[config.mk]
export PLATFORM = ihp-sg13g2
export DESIGN_NAME = csel_adder_pipe
export DESIGN_NICKNAME = d
export VERILOG_FILES = /design/src/rtl/csel_adder_pipe.sv
export SDC_FILE = /design/constraint.sdc
export NUM_CORES = 1
export LEC_CHECK = 0
export CORE_AREA = 22 22 203 278
export CTS_BUF_LIST = sg13g2_buf_16
export CTS_CLUSTER_SIZE = 4
export DETAILED_ROUTE_END_ITERATION = 6
export DIE_AREA = 0 0 225 300
export DONT_BUFFER_PORTS = 1
export PLACE_DENSITY = 0.63
export SLEW_MARGIN = 20
export SYNTH_ARGS = -nofsm -noshare
export SYNTH_HDL_FRONTEND = slang
export SYNTH_SLANG_ARGS = --single-unit
export TNS_END_PERCENT = 30
[constraint.sdc]
create_clock -name clk -period 4.8 [get_ports clk]
set_input_delay 0.72 -clock clk [delete_from_list [all_inputs] [get_ports clk]]
set_output_delay 0.72 -clock clk [all_outputs]
set_load 0.1 [all_outputs]
[src/rtl/csel_adder_pipe.sv]
// Pipelined carry-select adder/subtractor with a valid/ready stream interface.
// Each stage resolves GRP carry-select blocks; the carry between stages is registered.
module csel_adder_pipe #(
    parameter int WIDTH = 32,
    parameter int BLOCK = 4,
    parameter int GRP   = 2
) (
    input  logic             clk,
    input  logic             rst_n,
    input  logic             in_valid,
    output logic             in_ready,
    input  logic [WIDTH-1:0] a,
    input  logic [WIDTH-1:0] b,
    input  logic             cin,
    input  logic             sub,
    output logic             out_valid,
    input  logic             out_ready,
    output logic [WIDTH-1:0] sum,
    output logic             cout,
    output logic             ovf
);

    localparam int NBLK = WIDTH / BLOCK;
    localparam int LAT  = NBLK / GRP;
    localparam int GW   = GRP * BLOCK;

    // Returns {carry_out, sum} for one stage's worth of carry-select blocks.
    function automatic logic [GW:0] groupAdd(input logic [GW-1:0] x,
                                             input logic [GW-1:0] y,
                                             input logic          ci);
        logic [GW-1:0]    s;
        logic [BLOCK-1:0] s0;
        logic [BLOCK-1:0] s1;
        logic             c;
        logic             r0;
        logic             r1;
        logic             p;
        logic             g;
        s = '0;
        c = ci;
        for (int k = 0; k < GRP; k++) begin
            s0 = '0;
            s1 = '0;
            r0 = 1'b0;
            r1 = 1'b1;
            for (int j = 0; j < BLOCK; j++) begin
                p     = x[k*BLOCK+j] ^ y[k*BLOCK+j];
                g     = x[k*BLOCK+j] & y[k*BLOCK+j];
                s0[j] = p ^ r0;
                s1[j] = p ^ r1;
                r0    = g | (p & r0);
                r1    = g | (p & r1);
            end
            s[k*BLOCK +: BLOCK] = c ? s1 : s0;
            c = c ? r1 : r0;
        end
        return {c, s};
    endfunction

    logic [LAT-1:0]   valid_q;
    logic [LAT-1:0]   valid_d;
    logic [LAT-1:0]   carry_q;
    logic [LAT-1:0]   carry_d;
    logic [WIDTH-1:0] opA_q  [LAT];
    logic [WIDTH-1:0] opA_d  [LAT];
    logic [WIDTH-1:0] opB_q  [LAT];
    logic [WIDTH-1:0] opB_d  [LAT];
    logic [WIDTH-1:0] pSum_q [LAT];
    logic [WIDTH-1:0] pSum_d [LAT];

    logic             outValid_q;
    logic [WIDTH-1:0] sum_q;
    logic             cout_q;
    logic             ovf_q;
    logic             ovf_d;
    logic             stall;

    assign stall    = outValid_q & ~out_ready;
    assign in_ready = ~stall;

    for (genvar s = 0; s < LAT; s++) begin : g_stage
        logic [WIDTH-1:0] srcA;
        logic [WIDTH-1:0] srcB;
        logic [WIDTH-1:0] srcSum;
        logic             srcC;
        logic             srcV;
        logic [GW:0]      grp;
        logic [WIDTH-1:0] merged;

        if (s == 0) begin : g_first
            assign srcA   = a;
            assign srcB   = sub ? ~b : b;
            assign srcC   = sub ? ~cin : cin;
            assign srcSum = '0;
            assign srcV   = in_valid;
        end else begin : g_next
            assign srcA   = opA_q[s-1];
            assign srcB   = opB_q[s-1];
            assign srcC   = carry_q[s-1];
            assign srcSum = pSum_q[s-1];
            assign srcV   = valid_q[s-1];
        end

        assign grp = groupAdd(srcA[s*GW +: GW], srcB[s*GW +: GW], srcC);

        always_comb begin
            merged = srcSum;
            merged[s*GW +: GW] = grp[GW-1:0];
        end

        assign valid_d[s] = srcV;
        assign carry_d[s] = grp[GW];
        assign opA_d[s]   = srcA;
        assign opB_d[s]   = srcB;
        assign pSum_d[s]  = merged;
    end

    // Operands with equal signs whose result sign differs is exactly carry-in(MSB) ^ carry-out(MSB).
    assign ovf_d = (opA_q[LAT-1][WIDTH-1] == opB_q[LAT-1][WIDTH-1]) &
                   (pSum_q[LAT-1][WIDTH-1] != opA_q[LAT-1][WIDTH-1]);

    always_ff @(posedge clk or negedge rst_n) begin
        if (!rst_n) begin
            valid_q    <= '0;
            carry_q    <= '0;
            for (int s = 0; s < LAT; s++) begin
                opA_q[s]  <= '0;
                opB_q[s]  <= '0;
                pSum_q[s] <= '0;
            end
            outValid_q <= 1'b0;
            sum_q      <= '0;
            cout_q     <= 1'b0;
            ovf_q      <= 1'b0;
        end else if (!stall) begin
            valid_q    <= valid_d;
            carry_q    <= carry_d;
            opA_q      <= opA_d;
            opB_q      <= opB_d;
            pSum_q     <= pSum_d;
            outValid_q <= valid_q[LAT-1];
            sum_q      <= pSum_q[LAT-1];
            cout_q     <= carry_q[LAT-1];
            ovf_q      <= ovf_d;
        end
    end

    assign out_valid = outValid_q;
    assign sum       = sum_q;
    assign cout      = cout_q;
    assign ovf       = ovf_q;

endmodule

[ihp-sg13g2_excerpts/config.mk]
# Excerpt of ihp-sg13g2/config.mk
# A value set with ?= is a default, which the design's own settings replace.
export DONT_USE_CELLS += \
sg13g2_lgcp_1 \
sg13g2_sighold \
sg13g2_slgcp_1 \
sg13g2_dfrbp_2
export IO_PLACER_V ?= Metal2
export IO_PLACER_H ?= Metal3
export MIN_ROUTING_LAYER    ?= Metal2
export MAX_ROUTING_LAYER    ?= Metal5
[ihp-sg13g2_excerpts/tech.lef]
# Excerpt of ihp-sg13g2/lef/sg13g2_tech.lef
LAYER Metal2
  TYPE ROUTING ;
  DIRECTION VERTICAL ;
  PITCH 0.48 ;
  WIDTH 0.20 ;
END Metal2
LAYER Metal3
  TYPE ROUTING ;
  DIRECTION HORIZONTAL ;
  PITCH 0.42 ;
  WIDTH 0.20 ;
END Metal3
LAYER Metal4
  TYPE ROUTING ;
  DIRECTION VERTICAL ;
  PITCH 0.48 ;
  WIDTH 0.20 ;
END Metal4
LAYER Metal5
  TYPE ROUTING ;
  DIRECTION HORIZONTAL ;
  PITCH 0.42 ;
  WIDTH 0.20 ;
END Metal5
# Excerpt of ihp-sg13g2/lef/sg13g2_stdcell.lef
SITE CoreSite
  CLASS CORE ;
  SIZE 0.48 BY 3.78 ;
END CoreSite
[ihp-sg13g2_excerpts/setRC.tcl]
# Excerpt of ihp-sg13g2/setRC.tcl
# Resistance in kohm and capacitance in pF, per um of wire. Final timing uses extracted values instead.
set_layer_rc -layer Metal2 -resistance 2.53519E-03 -capacitance 1.69121E-04
set_layer_rc -layer Metal3 -resistance 1.54329E-03 -capacitance 1.82832E-04
set_layer_rc -layer Metal4 -resistance 6.31424E-04 -capacitance 1.66454E-04
set_layer_rc -layer Metal5 -resistance 6.84051E-04 -capacitance 8.57431E-05
set_wire_rc -signal -resistance 2.07259E-03 -capacitance 1.73072E-04
set_wire_rc -clock -resistance 2.48603E-03 -capacitance 1.44812E-04
[ihp-sg13g2_excerpts/cells.lib]
/* Excerpt of the cell library that the flow read, with its values unchanged. It holds, for a
   selection of cell families, the type with the most total area after synthesis of the first run.
   It also covers part of the worst setup path after layout of the first run. Some of that path's
   arcs have their delay table, with only the index points near the path's slews and loads. Where
   several tables fit an arc's edges, the slowest sets its delay; tables that set no delay on this
   path are left out. Other cells, attributes and tables are omitted. */
/* ihp-sg13g2/lib/sg13g2_stdcell_typ_1p20V_25C.lib */
library (sg13g2_stdcell_typ_1p20V_25C) {
  delay_model : table_lookup;
  capacitive_load_unit (1,pf);
  leakage_power_unit : "1pW";
  time_unit : "1ns";
  voltage_unit : "1V";
  input_threshold_pct_fall : 50;
  input_threshold_pct_rise : 50;
  nom_temperature : 25;
  nom_voltage : 1.2;
  output_threshold_pct_fall : 50;
  output_threshold_pct_rise : 50;
  slew_lower_threshold_pct_fall : 20;
  slew_lower_threshold_pct_rise : 20;
  slew_upper_threshold_pct_fall : 80;
  slew_upper_threshold_pct_rise : 80;
  operating_conditions (sg13g2_stdcell_typ_1p20V_25C) {
    process : 1;
    temperature : 25;
    voltage : 1.2;
  }
  lu_table_template (TIMING_DELAY_7x7ds1) {
    variable_1 : input_net_transition;
    variable_2 : total_output_net_capacitance;
  }
  cell (sg13g2_buf_1) {
    area : 7.2576;
    pin (X) {
      direction : "output";
      function : "A";
      max_capacitance : 0.3;
      timing () {
        related_pin : "A";
        timing_sense : positive_unate;
        timing_type : combinational;
        cell_fall (TIMING_DELAY_7x7ds1) {
          index_1 ("0.0186, 0.0966, 0.174, 0.3294, 0.6408");
          index_2 ("0.001, 0.0234, 0.039, 0.0648");
          values ( \
            "0.0526983, 0.107891, 0.142774, 0.200168", \
            "0.0854813, 0.142136, 0.177085, 0.234525", \
            "0.105421, 0.163464, 0.198522, 0.256115", \
            "0.132725, 0.194589, 0.229552, 0.287209", \
            "0.16867, 0.237272, 0.27227, 0.32979" \
          );
        }
      }
    }
    pin (A) {
      direction : "input";
      capacitance : 0.00226339;
      rise_capacitance : 0.00229273;
      fall_capacitance : 0.00223405;
    }
  }
  cell (sg13g2_dfrbpq_1) {
    area : 48.9888;
    cell_leakage_power : 510.516;
    pin (Q) {
      direction : "output";
      function : "IQ";
      max_capacitance : 0.3;
      timing () {
        related_pin : "CLK";
        timing_sense : non_unate;
        timing_type : rising_edge;
        cell_rise (TIMING_DELAY_7x7ds1) {
          index_1 ("0.0186, 0.0966");
          index_2 ("0.108, 0.18");
          values ( \
            "0.456284, 0.655461", \
            "0.494267, 0.693571" \
          );
        }
      }
    }
    pin (CLK) {
      direction : "input";
      capacitance : 0.00276968;
      rise_capacitance : 0.00296935;
      fall_capacitance : 0.00253673;
    }
    pin (D) {
      direction : "input";
      capacitance : 0.00141962;
      rise_capacitance : 0.00140953;
      fall_capacitance : 0.00142972;
    }
    pin (RESET_B) {
      direction : "input";
      capacitance : 0.00508666;
      rise_capacitance : 0.00509659;
      fall_capacitance : 0.00507838;
    }
    ff (IQ,IQN) {
      clear : "RESET_B'";
      clocked_on : "CLK";
      next_state : "D";
    }
  }
  cell (sg13g2_inv_1) {
    area : 5.4432;
    pin (Y) {
      direction : "output";
      function : "!(A)";
      max_capacitance : 0.3;
      timing () {
        related_pin : "A";
        timing_sense : negative_unate;
        timing_type : combinational;
        cell_fall (TIMING_DELAY_7x7ds1) {
          index_1 ("0.0966, 0.174, 0.3294");
          index_2 ("0.108, 0.18");
          values ( \
            "0.309006, 0.467732", \
            "0.357974, 0.517016", \
            "0.447722, 0.613551" \
          );
        }
      }
    }
    pin (A) {
      direction : "input";
      capacitance : 0.00286745;
      rise_capacitance : 0.0029192;
      fall_capacitance : 0.00281571;
    }
  }
  cell (sg13g2_mux2_1) {
    area : 18.144;
    cell_leakage_power : 246.339;
    pin (X) {
      direction : "output";
      function : "(!S*A0)+(S*A1)";
      max_capacitance : 0.3;
      timing () {
        related_pin : "S";
        timing_sense : negative_unate;
        timing_type : combinational;
        when : "(A0 * !A1)";
        cell_rise (TIMING_DELAY_7x7ds1) {
          index_1 ("0.0966, 0.174");
          index_2 ("0.001, 0.0234");
          values ( \
            "0.148863, 0.218209", \
            "0.169573, 0.238893" \
          );
        }
      }
    }
    pin (A0) {
      direction : "input";
      capacitance : 0.00278055;
      rise_capacitance : 0.00282301;
      fall_capacitance : 0.00273808;
    }
    pin (A1) {
      direction : "input";
      capacitance : 0.00288461;
      rise_capacitance : 0.0029269;
      fall_capacitance : 0.00284232;
    }
    pin (S) {
      direction : "input";
      capacitance : 0.00505031;
      rise_capacitance : 0.00509659;
      fall_capacitance : 0.00500403;
    }
  }
  cell (sg13g2_nor2b_1) {
    area : 9.072;
    pin (Y) {
      direction : "output";
      function : "!(A+!B_N)";
      max_capacitance : 0.3;
      timing () {
        related_pin : "B_N";
        timing_sense : positive_unate;
        timing_type : combinational;
        cell_rise (TIMING_DELAY_7x7ds1) {
          index_1 ("0.3294, 0.6408");
          index_2 ("0.0234, 0.039");
          values ( \
            "0.290193, 0.380441", \
            "0.335331, 0.425212" \
          );
        }
      }
    }
    pin (A) {
      direction : "input";
      capacitance : 0.00292348;
      rise_capacitance : 0.00299738;
      fall_capacitance : 0.00284958;
    }
    pin (B_N) {
      direction : "input";
      capacitance : 0.00226593;
      rise_capacitance : 0.00229613;
      fall_capacitance : 0.00223574;
    }
  }
  cell (sg13g2_xnor2_1) {
    area : 14.5152;
    cell_leakage_power : 194.767;
    pin (Y) {
      direction : "output";
      function : "!(A^B)";
      max_capacitance : 0.3;
    }
    pin (A) {
      direction : "input";
      capacitance : 0.00562179;
      rise_capacitance : 0.00565498;
      fall_capacitance : 0.0055886;
    }
    pin (B) {
      direction : "input";
      capacitance : 0.00508831;
      rise_capacitance : 0.00510961;
      fall_capacitance : 0.00506701;
    }
  }
}
Use of the excerpt's cells after synthesis of the first run
instances and area
  cell type         number  area of all instances (µm²)
  dfrbpq_1          221     10826.5
  mux2_1            157     2848.6
  xnor2_1           72      1045.1
  buf_1             42      304.8
  inv_1             15      81.6
  nor2b_1           4       36.3
  other types (20)  312     2922.8
  total             823     18065.8

Slew, load and delay along the final worst setup path of the first run
With extracted wires. A load is pins plus wire; the timer also models wire resistance, so a delay can differ from the table's value at that load.

start of the path
  path type = reg2reg
  launch clock arrival = 0.2628 ns

arc by arc
  cell type  pins      edges         wire delay to the input (ns)  input slew (ns)  fanout  output load (pF)  arc delay (ns)  arrival at the output (ns)
  dfrbpq_1   CLK to Q  rise to rise  0.0000                        0.0205           2       0.1097            0.4596          0.7224
  nor2b_1    B_N to Y  rise to rise  0.0017                        0.4456           6       0.0264            0.3241          1.0482
  inv_1      A to Y    rise to fall  0.0003                        0.2285           5       0.1265            0.4295          1.4779
  buf_1      A to X    fall to fall  0.0007                        0.4014           7       0.0312            0.2217          1.7003
  buf_1      A to X    fall to fall  0.0002                        0.1058           7       0.0410            0.1836          1.8842
  buf_1      A to X    fall to fall  0.0005                        0.1319           7       0.0391            0.1866          2.0714
  buf_1      A to X    fall to fall  0.0008                        0.1266           8       0.0483            0.2059          2.2780
  mux2_1     S to X    fall to rise  0.0003                        0.1544           1       0.0017            0.1665          2.4448

at the end point
  data arrival time = 2.4448 ns
  data required time = 4.9449 ns
  path slack = 2.5001 ns

==> metrics, run 1 <==
status=finished clean; Max FO, Critical Path=8; minimum clock period=2.30 ns; mapped cell area=18100 sq um; reg2reg start=out_valid$_DFFE_PN0N_; routability cong.=0.502; vias in the first global route=6137; Iter 0 DRT Violations=264; pins over their fanout limit=0; TritonCTS clock tree=built; RSZ-0062 raised after global routing=false; Final setup viols=0; Nets=956; Initial Util=39.5%; cts repair resizes=0; fillcell total=2503; Slew Limit Fails=0; max cap viols=0; min-delay worst type=register to register; die area=67500 sq um; WS Path Type=register to register; initial antenna violation count=0; leakage power total=1730 nW; Setup crit end kind=register; Clock Skews=0.00846 ns; hold-fix buffer count after cts=0; Bufs on Longest Clock Path=3; GR Util All Layers=5.35%; Seq/Total Area, Yosys=59.9%; worst relative slew slack=79.6%; setup TNS=0 ns; Final Hold Vio Count=0; CP Cell Sequence=nor2b_1 > inv_1 > buf_1 > buf_1 > buf_1 > buf_1 > mux2_1; Post-Syn Nets=893; later-pin clock latency in the skew report=0.27 ns; Core Area=45700 sq um; gr ovfl total=0; pin count of the biggest net entering global routing=222; crit path DAT=2.44 ns; clock root buffer=buf_16; critical path's largest stage delay=0.46 ns; DP Wirelength=19000 microns; area grow syn2layout=15.9%; fin util=45.8%; Peak Freq=435 MHz; global-route wire length before repair=41800 microns; Clk pin slew, worst setup/hold paths=0.02 ns; worst setup path start=out_valid$_DFFE_PN0N_; Ys Warns=1; slew at the pin closest to its max-slew limit=0.512 ns; routed vias=5655; hold_sp=g_stage[3].srcSum[18]$_DFFE_PN0N_; post-route ant nets=0; DRC violations left=0; VDD IR-drop max=0.00628 V; Synth Register Bits=221; P per Cell Area=404 nW/um^2; Tapcell Cnt=0; Via density=6.38; share of layout cells above drive strength 1=7.45%; Yosys cell types=26; htree depth=3; routed wire length=26900 microns; CTS buffer count=65; # IOs=106; Slowest-stage cell, CP=dfrbpq_1; drt pass-1 iters=4; Routed WL per cell=30.4 microns; cell repeated most along the worst path=buf_1; DP Area=18000 sq um; die width=225 microns; final cycle utilization of the critical path=47.9%; setup bufs post-CTS=0; Cells after Synth=823; worst path required time=4.94 ns; Ant. Diodes=0; clock tree sinks=221; syn_area_per_cell=22.0 sq um; # rows=67; Port Buf Inserts=0; die extent in y=300 microns; Startpoint Class=register; fin area=20900 sq um
[final cells by class]
cell class | instances | area (sq um) | area share [%]
Sequential cell | 221 | 10800 | 51.7
Multi-Input combinational cell | 538 | 6740 | 32.2
Inverter | 15 | 81.6 | 0.390
Timing Repair Buffer | 45 | 327 | 1.56
Clock inverter | 2 | 12.7 | 0.0607
Clock buffer | 65 | 2950 | 14.1
[cell families after synthesis]
| family | synth area share [%] |
|---|---|
| AO/OA/AOI/OAI | 7.23 |
| multiplexers | 15.8 |
| XOR/XNOR | 7.31 |
| buffers and inverters | 2.79 |
| flip-flops | 59.9 |
| AND/OR/NAND/NOR | 6.97 |
[cell usage after synthesis]
cell type  count  share of area [%]
nand3b_1       4               0.28
dfrbpq_1     221                 60
o21ai_1       72                3.6
nor3_1        11               0.55
buf_8          3               0.39
buf_4          2               0.16
a21o_1        10               0.70
nor2b_1        4               0.20
nand2_1       71                2.9
buf_1         42                1.7
nand3_1        7               0.35
a22oi_1        5               0.30
and3_1         3               0.21
buf_2          2               0.10
and2_1         3               0.15
a221oi_1      10               0.80
or3_1          1              0.070
nor2_1        39                1.6
xnor2_1       72                5.8
or2_1          3               0.15
xor2_1        19                1.5
nand2b_1      10               0.50
mux2_1       157                 16
a21oi_1       36                1.8
and4_1         1              0.080
inv_1         15               0.45
[cell usage in the layout (no fill, tap or decap), drive strengths merged]
master,count
o21ai,72
a22oi,5
xnor2,72
xor2,19
nand2,71
and3,3
and2,3
a21o,10
nor2,39
nor2b,4
a21oi,36
buf,110
inv,17
dfrbpq,221
nand3,7
and4,1
nand3b,4
or2,3
nand2b,10
mux2,157
a221oi,10
nor3,11
or3,1
[critical path: cells and delay by family, from the launching register on]
kind | cells | cell delay [ns]
flip-flops | 1 | 0.46
multiplexers | 1 | 0.17
buffers and inverters | 5 | 1.23
AND/OR/NAND/NOR | 1 | 0.32
[worst paths after layout]
path	to	slack [ns]	depth (start not counted)
setup / recovery	g_stage[2].srcA[23]$_DFFE_PN0N_	2.50	7
min in group asynchronous	g_stage[1].srcB[14]$_DFFE_PN0N_	0.58	0
max in group asynchronous	sum[27]$_DFFE_PN0N_	4.03	0
hold / removal	g_stage[3].srcSum[18]$_DFFE_PN0N_	0.28	2
hold reg to reg	g_stage[3].srcSum[18]$_DFFE_PN0N_	0.28	2
setup reg to reg	g_stage[2].srcA[23]$_DFFE_PN0N_	2.50	7
[flip-flops by register name, summed over array words and instances, names as in the netlist]
register        flops
g_stage.srcB       48
out_valid           1
g_stage.srcSum     48
sum                32
opB_q               1
opA_q               1
carry_q             4
pSum_q             32
valid_q             4
ovf                 1
cout                1
g_stage.srcA       48
[stage by stage]
step / hold slack, ns / total power, mW / cells / setup WS [ns]
final: 0.279 / 8.46 / 886 / 2.50
after global routing: 0.295 / 8.85 / 886 / 2.34
after CTS: 0.281 / 8.55 / 886 / 2.46
after detailed placement: 0.276 / 5.87 / 819 / 2.31
after global placement: 0.272 / 5.84 / 819 / 2.36
after floorplan: 0.262 / 5.54 / 823 / 2.57
[metal layers]
metal / global-route usage (%) / vias up / wire length, microns / share of wire, %
Metal5: 0 / - / 0 / 0
Metal4: 0 / 0 / 314 / 1.2
Metal3: 9.24 / 33 / 12900 / 48
Metal2: 12.5 / 2474 / 13700 / 51
Metal1: - / 3148 / - / -
[report_power, final]
part | switching, mW | internal [mW]
Clock | 0.696 | 1.96
Combinational | 0.528 | 0.791
Sequential | 0.853 | 3.63
No activity file was read; power rests on OpenSTA's default activity.
==> run 2: changes to the inputs <==
PLACE_DENSITY = 0.65   (was 0.63)
clock period = 1.9 ns   (was 4.8 ns; I/O delays follow)
==> metrics, run 2 (same netlist as run 1, synthesis figures left out) <==
worst relative slew slack=80.2% (+0.63 points); htree depth=3 (unchanged); later-pin clock latency in the skew report=0.27 ns (about the same); Max FO, Critical Path=4 (-4); Bufs on Longest Clock Path=3 (unchanged); gr ovfl total=0 (unchanged); most common cell after layout, fill and taps aside=dfrbpq_1; Core Area=45700 sq um (unchanged); fin cells=896 (+1.1%); routability cong.=0.498 (-0.76%); total power=21.4 mW (+150%); Iter 0 DRT Violations=235 (-11%); fin area=21100 sq um (+0.63%); Final setup viols=0 (unchanged); global-route wire length before repair=42000 microns (+0.64%); commonest cells after routing, fill and taps aside=dfrbpq_1 (221), mux2_1 (157), o21ai_1 (72), xnor2_1 (72), nand2_1 (71); Tapcell Cnt=0 (unchanged); die width=225 microns (unchanged); wl on Metal2=14200 microns (+3.4%); DRC violations left=0 (unchanged); post-route ant nets=0 (unchanged); hold_ws=0.127 ns (-0.152 ns); Slowest-stage cell, CP=a221oi_1; clock tree sinks=221 (unchanged); Clock Skews=0.00355 ns (-0.00491 ns); Worst Setup Slack, final=0.256 ns (-2.24 ns); Startpoint Class=register; DP Wirelength=19300 microns (+1.8%); pin count of the biggest net entering global routing=222 (unchanged); CTS buffer count=65 (unchanged); TritonCTS clock tree=built; worst path required time=2.04 ns (-2.90 ns); hold_sp=a[10]; pins over their fanout limit=0 (unchanged); dpl ws=0.0952 ns (-2.21 ns); fin util=46.1% (+0.29 points); WL Metal3=13000 microns (+0.78%); worst setup path start=carry_q[2]$_DFFE_PN0N_; Peak Freq=608 MHz (+40%); Routed WL per cell=30.5 microns (+0.15%); Sw Pwr=5.27 mW (+150%); # IOs=106 (unchanged); fillcell total=2505 (+0.080%); max cap viols=0 (unchanged); leakage power total=1730 nW (-0.39%); crit path DAT=1.79 ns (-0.65 ns); sequential share of power=52.7% (-0.3 points); slew at the pin closest to its max-slew limit=0.496 ns (-0.0159 ns); die area=67500 sq um (unchanged); placed cells=829 (+1.2%); initial antenna violation count=0 (unchanged); min-delay worst type=primary input to register; Initial Util=39.5% (unchanged); Port Buf Inserts=0 (unchanged); wire length on Metal4=91 microns (-71%); Nets=966 (+1.0%); Slew Limit Fails=0 (unchanged); WS Path Type=register to register; crit path buf inv count=0 (-5); setup TNS=0 ns (unchanged); switch share=24.6% (+0.044 points); Top delay family on crit path=compound AO/OA/AOI/OAI gates; power share of the clock group=31.2% (-0.2 points); routed vias=5685 (+0.53%); area grow syn2layout=16.6%; combinational cell fraction of total power=16.1% (+0.5 points); status=finished clean; Setup crit end kind=register; reg2reg start=carry_q[2]$_DFFE_PN0N_; # rows=67 (unchanged); hold-fix buffer count after cts=0 (unchanged); DP Area=18100 sq um (+0.74%); clock root buffer=buf_16; critical path's largest stage delay=0.23 ns (-0.23 ns); drt pass-1 iters=4 (unchanged); Clk pin slew, worst setup/hold paths=0.02 ns (about the same); minimum clock period=1.64 ns (-0.656 ns); CP Cell Sequence=o21ai_1 > a21oi_1 > a221oi_1 > o21ai_1 > a221oi_1 > o21ai_1 > a21o_1 > xnor2_1 > a21oi_1; cell repeated most along the worst path=o21ai_1; final cycle utilization of the critical path=86.5% (+39 points); P per Cell Area=1020 nW/um^2 (+150%); Internal=16.2 mW (+150%); Final Hold Vio Count=0 (unchanged); setup bufs post-CTS=0 (unchanged); GR Util All Layers=5.40% (+0.054 points); routed wire length=27300 microns (+1.3%); Ant. Diodes=0 (unchanged); RSZ-0062 raised after global routing=false; die extent in y=300 microns (unchanged); Via density=6.34 (-0.59%); cts repair resizes=0 (unchanged); VDD IR-drop max=0.00801 V (+28%); vias in the first global route=6178 (+0.67%); share of layout cells above drive strength 1=9.38% (+1.9 points)
## run 2: cell types whose count changed in the layout (fill, tap and decap cells not counted), sizes merged
cell / delta
buf: +10
## run 2: power by group through the flow
stage	Sequential, mW	Clock, mW	Combinational, mW
after global placement	11.4	0	3.39
after detailed placement	11.4	0	3.47
after global routing	11.6	6.97	3.83
after floorplan	11.0	0	2.98
after CTS	11.4	6.78	3.48
final	11.3	6.70	3.45
## run 2: area by class of cell
cell class / count / area [sq um] / share of cell area [%]
clock inverters: 2 / 12.7 / 0.0603
multi-input cells: 538 / 6740 / 32.0
inverters: 15 / 81.6 / 0.388
flip-flops and latches: 221 / 10800 / 51.4
repair buffers: 55 / 459 / 2.18
clock buffers: 65 / 2950 / 14.0
## run 2: final timing paths
kind                                                     end  slack (ns)  cells past startpoint
min in group asynchronous    g_stage[1].srcB[12]$_DFFE_PN0N_        0.15                      0
hold / removal               g_stage[1].srcA[10]$_DFFE_PN0N_        0.13                      2
max in group asynchronous  g_stage[2].srcSum[15]$_DFFE_PN0N_        1.46                      0
setup reg to reg                      pSum_q[31]$_DFFE_PN0N_        0.26                      9
hold reg to reg            g_stage[2].srcSum[11]$_DFFE_PN0N_        0.28                      2
setup / recovery                      pSum_q[31]$_DFFE_PN0N_        0.26                      9
## run 2: routing by layer
| metal | vias up | track usage [%] | share of wire (%) |
|---|---|---|---|
| Metal1 | 3176 | - | - |
| Metal2 | 2486 | 12.7 | 52 |
| Metal3 | 23 | 9.27 | 48 |
| Metal4 | 0 | 0 | 0.33 |
| Metal5 | - | 0 | 0 |
